<file path="config.mk">
export PLATFORM = asap7
export DESIGN_NAME = half_adder
export DESIGN_NICKNAME = d
export VERILOG_FILES = /design/src/rtl/half_adder.sv
export SDC_FILE = /design/constraint.sdc
export NUM_CORES = 1
export LEC_CHECK = 0
export ABC_AREA = 1
export BUFFER_PORTS_ARGS = -buffer_cell BUFx2_ASAP7_75t_R
export CELL_PAD_IN_SITES_DETAIL_PLACEMENT = 1
export CELL_PAD_IN_SITES_GLOBAL_PLACEMENT = 1
export CORE_AREA = 1 1 5.1 5.3
export CORNER = BC
export DETAILED_ROUTE_END_ITERATION = 12
export DIE_AREA = 0 0 6.1 6.3
export MAX_ROUTING_LAYER = M5
export PLACE_DENSITY = 0.47
export SKIP_LAST_GASP = 1
export SYNTH_ARGS = -nofsm -noshare
export SYNTH_HDL_FRONTEND = slang
export SYNTH_SLANG_ARGS = --single-unit
</file>
<file path="constraint.sdc">
# times in ps, capacitances in fF
create_clock -name clk -period 100 [get_ports clk]
set_input_delay 15 -clock clk [delete_from_list [all_inputs] [get_ports clk]]
set_output_delay 15 -clock clk [all_outputs]
set_load 3 [all_outputs]
</file>
<file path="src/rtl/half_adder.sv">
// ---------------------------------------------------------------------------
// half_adder
//
// Purpose:
//   Bitwise half adder with WIDTH independent lanes. There is no carry
//   between lanes. For each lane i: S[i] = A[i] ^ B[i] and C[i] = A[i] & B[i].
//   S and C are combinational outputs. S_q and C_q are registered copies
//   with a one-cycle latency, qualified by out_valid.
//
// Optional feature (macro HALF_ADDER_STATS_EN):
//   When the macro is defined, the module adds a carry_cnt port and a
//   saturating counter. The counter counts captures in which any lane
//   produced a carry. When the macro is undefined, the port and the
//   counter are absent.
//
// Parameters:
//   WIDTH  number of independent lanes (>= 1)
//   CNT_W  width of the carry-event counter
//
// Ports:
//   S         out WIDTH  combinational sum, A ^ B
//   C         out WIDTH  combinational carry, A & B
//   A, B      in  WIDTH  operands
//   clk       in  1      rising-edge clock for the registered path
//   rst       in  1      asynchronous reset, active-high
//   in_valid  in  1      capture A/B results on the next rising edge
//   S_q, C_q  out WIDTH  registered sum / carry
//   out_valid out 1      S_q/C_q were captured on the most recent edge
//   carry_cnt out CNT_W  saturating carry-event count (stats build only)
// ---------------------------------------------------------------------------
module half_adder #(
  parameter int WIDTH = 1,
  parameter int CNT_W = 16
) (
  output logic [WIDTH-1:0] S,
  output logic [WIDTH-1:0] C,
  input  logic [WIDTH-1:0] A,
  input  logic [WIDTH-1:0] B,
  input  logic             clk,
  input  logic             rst,
  input  logic             in_valid,
  output logic [WIDTH-1:0] S_q,
  output logic [WIDTH-1:0] C_q,
  output logic             out_valid
`ifdef HALF_ADDER_STATS_EN
  ,
  output logic [CNT_W-1:0] carry_cnt
`endif
);

  // Combinational lanes: these do not depend on clk, rst or in_valid.
  assign S = A ^ B;
  assign C = A & B;

  logic [WIDTH-1:0] s_d;
  logic [WIDTH-1:0] c_d;
  logic             vld_d;

  always_comb begin
    s_d   = S_q;
    c_d   = C_q;
    vld_d = in_valid;
    if (in_valid) begin
      s_d = S;
      c_d = C;
    end
  end

  // Registered stage: capture on in_valid; otherwise hold the data and
  // drop the valid flag.
  always_ff @(posedge clk or posedge rst) begin
    if (rst) begin
      S_q       <= '0;
      C_q       <= '0;
      out_valid <= 1'b0;
    end else begin
      S_q       <= s_d;
      C_q       <= c_d;
      out_valid <= vld_d;
    end
  end

`ifdef HALF_ADDER_STATS_EN
  // Increment by one, but stick at all-ones instead of wrapping.
  function automatic logic [CNT_W-1:0] sat_inc(input logic [CNT_W-1:0] v);
    if (&v) sat_inc = v;
    else    sat_inc = v + 1'b1;
  endfunction

  logic [CNT_W-1:0] cnt_q;
  logic [CNT_W-1:0] cnt_d;

  always_comb begin
    cnt_d = cnt_q;
    if (in_valid && (|C)) cnt_d = sat_inc(cnt_q);
  end

  always_ff @(posedge clk or posedge rst) begin
    if (rst) cnt_q <= '0;
    else     cnt_q <= cnt_d;
  end

  assign carry_cnt = cnt_q;
`endif

endmodule

</file>
### Word level (Yosys, flattened, before mapping)

Cells that the tools add are included.

| storage, ports and cells | value |
|---|---|
| logic and storage cells | 5 |
| input bits | 5 |
| bits in registers | 3 |
| output and inout bits | 5 |

| cells by class | value |
|---|---|
| bitwise operators | 2 |

Operators by type and width:

| operator | number |
|---|---|
| $and 1x1->1 | 1 |
| $xor 1x1->1 | 1 |

### Depth between registers and ports, before layout

Gate-level depths: netlist of run 1.

| logic depth | value |
|---|---|
| word-level depth | 1 |
| gate-level depth with buffers | 3 |

### Worst setup path after synthesis of run 1

Ideal clock, no wire load.

| path | value |
|---|---|
| path kind | register to register |
| from | register C_q (netlist name) |
| to | register C_q |
| library setup time | 15.0 ps |
| clock period less this slack | 85.7 ps |
| arrival time | 70.7 ps |
| stages on the path, launching flop included | 4 |
| path slack | 14.3 ps |
| path through | DFFASRHQNx1 > INVx3 > NOR2x1 > AOI21x1 |

RTL lines:

| item | RTL line | text |
|---|---|---|
| end signal: assignment | 74 | `C_q <= '0;` |
| end signal: assignment | 78 | `C_q <= c_d;` |
| end: declaration | 43 | `output logic [WIDTH-1:0] C_q,` |

### Final worst setup path of run 1

| path | value |
|---|---|
| from | register C_q |
| to | output port C_q |

No word-level cell between the ends.

==> results of run 1 <==
layout by cell type (no fill, tap or decap):
| cell type | netlist | final |
|---|---|---|
| AOI21x1 | 2 | 2 |
| BUFx2 | 0 | 12 |
| BUFx3 | 0 | 3 |
| BUFx6f | 0 | 2 |
| DFFASRHQNx1 | 3 | 3 |
| INVx1 | 4 | 4 |
| INVx2 | 1 | 1 |
| INVx3 | 1 | 1 |
| NAND2x1 | 1 | 1 |
| NOR2x2 | 1 | 2 |
| TIEHIx1 | 1 | 3 |
| XNOR2x1 | 1 | 1 |
cells by family (layout without fill, tap and decap cells):
kind of cell	after synthesis	in the layout	synth area share
buf+inv	6	23	0.1382
flops	3	3	0.5132
simple gates	3	3	0.1447
compound gates	2	2	0.1053
other cells	1	3	0.01974
xor+xnor	1	1	0.07895
metrics by stage:
step,area [um2],worst slack (ps),hold WS (ps),std cells
global placement,3.835,13.92,20.73,57
detailed placement,3.835,13.20,21.32,57
finish,4.666,-6.197,2.609,65
floorplan,2.304,14.34,5.028,18
global route,4.666,-7.754,2.750,65
CTS,4.549,-6.749,2.642,65
repair_timing:
action                     4_1_cts  5_1_grt
resized for setup                5        2
setup buffers                    2        0
hold buffers                     2        0
setup endpoints to repair        3        4
hold endpoints to repair         4        0
power by group through the flow:
stage	Combinational, mW	Sequential (mW)	Clock (mW)
floorplan	0.0206	0.0447	0
global placement	0.0355	0.0448	0
detailed placement	0.0359	0.0448	0
CTS	0.0462	0.0444	0.0765
global route	0.0517	0.0445	0.0786
finish	0.0493	0.0443	0.0760
sequential cells by signal (all words and copies together), names as in the netlist:
| register | count |
|---|---|
| C_q | 1 |
| S_q | 1 |
| out_valid | 1 |
final cells by class:
class	count	area (um2)	area share
tap	30	0.8748	0.1875
sequential	3	1.137	0.2438
tie	3	0.1312	0.02812
clock buffer	4	0.2916	0.06250
multi-input combinational	6	0.7873	0.1687
timing repair buffer	13	1.137	0.2438
inverter	6	0.3062	0.06562
worst max path at each step:
stage                    startpoint              end  slack (ps)  cells past startpoint
finish              C_q$_DFFE_PP0P_              C_q          -6                      2
floorplan           C_q$_DFFE_PP0P_  C_q$_DFFE_PP0P_          14                      3
detailed placement                A                S          13                      4
CTS                 C_q$_DFFE_PP0P_              C_q          -7                      2
global placement                  A                S          14                      4
global route        C_q$_DFFE_PP0P_              C_q          -8                      2
layer usage:
| metal | vias to the layer above | routed length, um | track usage |
|---|---|---|---|
| M5 | 0 | 2 | 0.01959 |
| M2 | 98 | 17 | 0.03285 |
| M1 | 75 | - | - |
| M4 | 2 | 7 | 0.01147 |
| M6 | 0 | 0 | - |
| M7 | - | 0 | - |
| M3 | 14 | 25 | 0.03824 |
worst register-to-register path: stages (launching register included):
cell and delay, ps:
DFFASRHQNx1 44, INVx3 9, BUFx3 14, NOR2x2 7
AOI21x1 10
==> results.toml, run 1 <==
[setup_path]
critPathKind = "reg -> out"
critPathArrivalTime_ps = 91
crit_path_top_delay_cell = "DFFASRHQNx1"
cp_max_fo = 2
r2r_start = "C_q$_DFFE_PP0P_"
crit_buf_inv = 2
required_ps = 85
cp_top_family = "flip-flops"
cpPeakStageDelay_ps = 44
reg2reg_depth = 4
start_kind = "flop"
r2r_slack_ps = 2
cp_cell_sequence = "INVx3 -> BUFx6f"
timing.rr.end = "C_q$_DFFE_PP0P_"
cp-end-kind = "output port"

[placement]
place_congestion = 0.5055
placement.io_buffers = 9
dp_hpwl_um = 43.10

[synthesis]
ys_top_cells_by_count = "INVx1 (4), DFFASRHQNx1 (3), AOI21x1 (2)"
yosysTopAreaCell = "DFFASRHQNx1"
yosys_warnings = 1
synthTopCellsByArea = "DFFASRHQNx1 (51%), AOI21x1 (11%), INVx1 (7.9%)"
ys_ff_latch = 3
syn_avg_cell_area_um2 = 0.1385
syn-instance-count = 16
async_flop_share = 1.000
yosysUniqueCellTypes = 10
synth.top_cell.area_share = 0.5132
synthFlopType = "DFFASRHQNx1"
synth.yosys.seq_area_share = 0.5132
yosys.cell_count.top_type = "INVx1"
synth_area_um2 = 2.216

[detailed_routing]
drc = 0
first_iter_violations = 0
firstDrtPassIters = 1
dr_total_vias = 189
via_per_inst = 2.908
wl_per_cell_um = 0.8000
drtAntennaViolNets = 0
routed_wl_um = 52

[power_and_ir_drop]
p_clk_frac = 0.448
power_leakage_nw = 2.012
totalPowerFinal_mw = 0.1696
power_density_nw_per_um2 = 36350
switchingPower_mw = 0.05104
peakVddDrop_v = 0.005891
switching_share = 0.3009
power_frac_comb = 0.291
intPower_mw = 0.1186
p_seq_frac = 0.261

[finish]
num_antenna_cells = 0
nets = 41
area_growth_pct = 110.5
fin_util = 0.2844
fillers = 106
final_layout_size_suffix_gt1_frac = 0.6000

[floorplanning]
fp.dieH_um = 6.300
die_w_um = 6.100
io_pins = 10
die-area_um2 = 38.43
core_um2 = 16.40
fp-row-count = 15
initial_core_util = 0.1351

[clock_network]
clkSlewWorstSetupHoldPaths_ps = 7
numCtsBuffers = 3
clockBufferDepth = 2
cts_root_buf = "BUFx2"
clock_latency_ps = 25
numClockSinks = 3
cts_max_level = 1
cts_tree = "built"

[sta]
period_minus_slack_ps = 106.2
tightest_slew_ps = 25.84
slew_headroom = 0.9192
max_freq_mhz = 9416
finClkSkew_ps = 0
finalSetupViolations = 2
drv_slew = 0
tns_ps = -10.50
worst_slack_ps = -6.197
finalCritPeriodShare = 1.062
hold_viol_final = 0
rsz0062_at_grt = "true"

[global_routing]
grt_max_degree = 6
overflow = 0
grt_pass1_vias = 233
grt.total_usage = 0.02679
grt_pass1_wl_um = 90

[status]
status = "finished with violations"
violations = "setup timing"

[min_path]
hold_path_class = "in -> async"

[run]
drv_cap = 0
No activity file was read; power rests on OpenSTA's default activity.
==> run 2, diff against run 1 <==
--- a/config.mk
+++ b/config.mk
@@ -11,6 +11,7 @@
 export CELL_PAD_IN_SITES_GLOBAL_PLACEMENT = 1
 export CORE_AREA = 1 1 5.1 5.3
 export CORNER = BC
+export CTS_BUF_LIST = BUFx8_ASAP7_75t_R BUFx16f_ASAP7_75t_R
 export DETAILED_ROUTE_END_ITERATION = 12
 export DIE_AREA = 0 0 6.1 6.3
 export MAX_ROUTING_LAYER = M5
==> run 2 against run 1 <==
  * The run still ends with setup timing unresolved
  * Power up 55%
  * Via count down 2.6%
  * Sequential cell count unchanged
  * Largest cell class is now non-clock buffers
==> results.toml, run 2 (same netlist as run 1, synthesis figures left out) <==
[sta]
finClkSkew_ps = 0
worst_slack_ps = -11.71
max_freq_mhz = 8952
slew_headroom = 0.9187
tightest_slew_ps = 26.03
period_minus_slack_ps = 111.7
drv_slew = 0
hold_viol_final = 0
finalSetupViolations = 4
hold_ws_ps = 4.861
finalCritPeriodShare = 1.117
rsz0062_at_grt = "true"

[placement]
place_area_um2 = 3.835
dp_hpwl_um = 43.10
placement.io_buffers = 9
dp.cells = 57
place_congestion = 0.5055

[setup_path]
critPathArrivalTime_ps = 97
timing.rr.end = "C_q$_DFFE_PP0P_"
cpPeakStageDelay_ps = 44
start_kind = "flop"
r2r_start = "C_q$_DFFE_PP0P_"
required_ps = 85
reg2reg_depth = 5
cp_cell_sequence = "INVx3 -> BUFx6f"
cp_max_fo = 2
crit_path_top_delay_cell = "DFFASRHQNx1"
cp-end-kind = "output port"
r2r_slack_ps = -8
critPathLaunch = "C_q$_DFFE_PP0P_"
critPathKind = "reg -> out"

[clock_network]
cts_tree = "built"
clockBufferDepth = 2
numClockSinks = 3
numCtsBuffers = 3
cts_max_level = 1
clock_latency_ps = 30
cts_root_buf = "BUFx8"
clkSlewWorstSetupHoldPaths_ps = 7

[floorplanning]
core_um2 = 16.40
die_w_um = 6.100
fp.dieH_um = 6.300
die-area_um2 = 38.43
fp-row-count = 15
initial_core_util = 0.1351
io_pins = 10

[power_and_ir_drop]
power_frac_comb = 0.206
intPower_mw = 0.2071
switching_share = 0.2120
p_seq_frac = 0.169
p_clk_frac = 0.625
power_leakage_nw = 2.481
switchingPower_mw = 0.05571
power_density_nw_per_um2 = 50920
peakVddDrop_v = 0.01052

[min_path]
min_from = "A"
min_path_cells = 3
hold_path_class = "in -> reg"
whs_endpoint = "S_q$_DFFE_PP0P_"

[status]
status = "finished with violations"
violations = "setup timing"

[detailed_routing]
dr_total_vias = 184
wl_per_cell_um = 0.8060
via_per_inst = 2.746
drc = 0
first_iter_violations = 4
firstDrtPassIters = 2
drtAntennaViolNets = 0
routed_wl_um = 54

[finish]
area_growth_pct = 132.9
regArea_um2 = 1.137
final_area_um2 = 5.161
multiInputGateArea_um2 = 0.7873
num_antenna_cells = 0
final_cell_mix = "BUFx2 (9), INVx1 (5)"
mostFrequentLayoutCell = "BUFx2"
fin_cells = 67
largest_registers = "C_q x1, S_q x1, out_valid x1"
final_layout_size_suffix_gt1_frac = 0.5946
nets = 43
fillers = 108

[global_routing]
grt-busiest-layer = "M2"
overflow = 0
use_m3 = 0.03499
grt_pass1_wl_um = 92
grt.total_usage = 0.02728
grt_pass1_vias = 219
gr-usage-m2 = 0.03791
grt_max_degree = 6
use_m4 = 0.008028

[run]
drv_cap = 0
[run 2: cell types whose count changed in the layout (fill, tap and decap cells not counted), sizes merged]
cell / change
INV: +1
BUF: +1
[run 2: critical path: cells and delay by family (launching register included)]
family,cells,cell delay (ps)
buffers and inverters,2,22
flip-flops,1,44
[run 2: power groups by stage]
| stage | Combinational (mW) | Clock (mW) | Sequential (mW) |
|---|---|---|---|
| floorplan | 0.0206 | 0 | 0.0447 |
| global placement | 0.0355 | 0 | 0.0448 |
| detailed placement | 0.0359 | 0 | 0.0448 |
| CTS | 0.0494 | 0.166 | 0.0444 |
| global route | 0.0565 | 0.169 | 0.0446 |
| finish | 0.0541 | 0.164 | 0.0444 |
[run 2: area by class of cell]
| cell class | instances | area share |
|---|---|---|
| Timing Repair Buffer | 15 | 0.2627 |
| Sequential cell | 3 | 0.2203 |
| Tap cell | 30 | 0.1695 |
| Multi-Input combinational cell | 6 | 0.1525 |
| Clock buffer | 3 | 0.1017 |
| Inverter | 6 | 0.05932 |
| Tie cell | 3 | 0.02542 |
| Clock inverter | 1 | 0.008475 |
[run 2: how the worst max path moves through the flow]
stage / end / slack (ps) / cells after the start
2_1_floorplan: C_q$_DFFE_PP0P_ / 14 / 3
3_3_place_gp: S / 14 / 4
3_5_place_dp: S / 13 / 4
4_1_cts: C_q / -13 / 2
5_1_grt: C_q / -14 / 2
6_report: C_q / -12 / 2
[run 2: stage by stage]
step | setup TNS, ps | worst slack (ps) | utilization | total power, mW
global placement | 0 | 13.92 | 0.2338 | 0.08031
global route | -42.42 | -13.60 | 0.3147 | 0.2699
floorplan | 0 | 14.34 | - | 0.06528
detailed placement | 0 | 13.20 | 0.2338 | 0.08078
finish | -33.73 | -11.71 | 0.3147 | 0.2628
CTS | -27.38 | -12.50 | 0.3022 | 0.2602
[run 2: repair_timing]
action / in CTS / in global routing
endpoints found under the setup margin: 3 / 4
setup buffers: 2 / 1
resized for setup: 6 / 3
hold buffers: 3 / 0
hold endpoints to repair: 5 / 0
[run 2: layer usage]
metal | wire length, um | share of wire
M2 | 20 | 0.37
M3 | 23 | 0.43
M4 | 6 | 0.11
M5 | 4 | 0.074
M6 | 0 | 0
M7 | 0 | 0
==> run 3, diff against run 2 <==
--- a/config.mk
+++ b/config.mk
@@ -14,6 +14,7 @@
 export CTS_BUF_LIST = BUFx8_ASAP7_75t_R BUFx16f_ASAP7_75t_R
 export DETAILED_ROUTE_END_ITERATION = 12
 export DIE_AREA = 0 0 6.1 6.3
+export HOLD_SLACK_MARGIN = 8.0
 export MAX_ROUTING_LAYER = M5
 export PLACE_DENSITY = 0.47
 export SKIP_LAST_GASP = 1
==> run 3 against run 2 <==
  * Power is 2.2% higher
  * Worst hold slack improved by 4.9 ps
  * Clock power barely moved
  * Sequential share of layout area shrank 1.2 points
  * Critical path type unchanged
  * Clock skew stayed put
  * Non-clock buffer count rose by 4
  * First-iteration DRC count shrank 100%
  * The run still ends with setup timing unresolved
  * Combinational power increased by 7.8%
  * Via count increased by 14%
  * Register-to-register slack about the same
==> results.toml, run 3 (same netlist as run 1, synthesis figures left out) <==
[status]
status = "finished with violations"
violations = "setup timing"

[finish]
nets = 47
fin_util = 0.3324
fillers = 107
area_growth_pct = 146.1
final_layout_size_suffix_gt1_frac = 0.6341
num_antenna_cells = 0
final_area_um2 = 5.453
largest_registers = "C_q x1, S_q x1, out_valid x1"
mostFrequentLayoutCell = "BUFx2"
final_cell_mix = "BUFx2 (13), INVx1 (5)"

[sta]
finalCritPeriodShare = 1.116
hold_ws_ps = 9.773
finalSetupViolations = 4
tightest_slew_ps = 25.76
finClkSkew_ps = 0
hold_viol_final = 0
worst_slack_ps = -11.65
slew_headroom = 0.9195
drv_slew = 0
period_minus_slack_ps = 111.6
max_freq_mhz = 8957
rsz0062_at_grt = "true"

[detailed_routing]
drtAntennaViolNets = 0
via_per_inst = 2.944
drt-m2-wl_um = 20
wl_per_cell_um = 0.8028
routed_wl_um = 57
wl_m3_um = 26
first_iter_violations = 0
firstDrtPassIters = 1
drc = 0
dr_total_vias = 209
wl_m4_um = 6

[power_and_ir_drop]
power_density_nw_per_um2 = 49250
peakVddDrop_v = 0.01036
power_leakage_nw = 2.655
totalPowerFinal_mw = 0.2686

[setup_path]
crit_path_top_delay_cell = "DFFASRHQNx1"
start_kind = "flop"
critPathArrivalTime_ps = 97
cp-end-kind = "output port"
cpPeakStageDelay_ps = 44
cp_top_family = "flip-flops"
crit_buf_inv = 2
cp_cell_sequence = "INVx3 -> BUFx6f"
required_ps = 85
critPathKind = "reg -> out"
cp_max_fo = 2

[floorplanning]
die_w_um = 6.100
core_um2 = 16.40
die-area_um2 = 38.43
fp.dieH_um = 6.300
initial_core_util = 0.1351
io_pins = 10
fp-row-count = 15

[global_routing]
overflow = 0
grt_pass1_wl_um = 101
grt.total_usage = 0.02903
grt_max_degree = 6
grt_pass1_vias = 236

[placement]
dp_hpwl_um = 43.10
place_congestion = 0.5055
place_area_um2 = 3.835
placement.io_buffers = 9

[clock_network]
numCtsBuffers = 3
cts_root_buf = "BUFx8"
clock_latency_ps = 30
clockBufferDepth = 2
cts_max_level = 1
numClockSinks = 3
clkSlewWorstSetupHoldPaths_ps = 7
cts_tree = "built"

[min_path]
hold_path_class = "in -> async"

[run]
drv_cap = 0
-- run 3: cell type report --
cell class,instances,area [um2],area share
clock inverter,1,0.04374,0.008021
clock buffer,3,0.5249,0.09626
inverter,6,0.3062,0.05615
sequential,3,1.137,0.2086
timing repair buffer,19,1.648,0.3021
tap,30,0.8748,0.1604
multi-input combinational,6,0.7873,0.1444
tie,3,0.1312,0.02406
-- run 3: timing repair --
| action | in CTS | in global routing |
|---|---|---|
| hold endpoints to repair | 6 | 0 |
| endpoints found under the setup margin | 3 | 4 |
| resized for setup | 6 | 3 |
| setup buffers | 2 | 1 |
| hold buffers | 7 | 0 |
-- run 3: per-stage QoR --
step / setup TNS (ps) / setup WS [ps] / instances
6_report: -34.17 / -11.65 / 71
5_1_grt: -42.43 / -13.60 / 71
4_1_cts: -27.38 / -12.50 / 70
3_5_place_dp: 0 / 13.20 / 57
3_3_place_gp: 0 / 13.92 / 57
2_1_floorplan: 0 / 14.34 / 18
-- run 3: report_power, final --
group / internal, mW / switching, mW / total [mW] / leakage (nW)
Combinational: 0.0315 / 0.0269 / 0.0583 / 1.82
Clock: 0.137 / 0.0290 / 0.166 / 0.473
Sequential: 0.0420 / 0.00235 / 0.0444 / 0.359
Total: 0.210 / 0.0582 / 0.269 / 2.65
-- run 3: worst paths after layout --
kind	startpoint	to	slack (ps)	cells after the start
setup / recovery	C_q$_DFFE_PP0P_	C_q	-12	2
hold / removal	rst	C_q$_DFFE_PP0P_	10	4
setup reg to reg	C_q$_DFFE_PP0P_	C_q$_DFFE_PP0P_	-8	5
hold reg to reg	S_q$_DFFE_PP0P_	S_q$_DFFE_PP0P_	59	4
max in group asynchronous	rst	out_valid$_DFF_PP0_	81	4
min in group clk	in_valid	S_q$_DFFE_PP0P_	12	3
-- run 3: worst reg2reg max path: cells and delay by family (launching register included) --
kind,cells,stage delay [ps]
buf+inv,3,34
flops,1,44
simple gates,1,7
compound gates,1,10
-- run 3: per-layer routing --
metal / vias to the layer above / global-route usage / part of all wire
M7: - / - / 0
M2: 104 / 0.04098 / 0.35
M3: 14 / 0.03824 / 0.46
M1: 87 / - / -
M6: 0 / - / 0
M4: 4 / 0.008028 / 0.11
M5: 0 / 0.02394 / 0.053
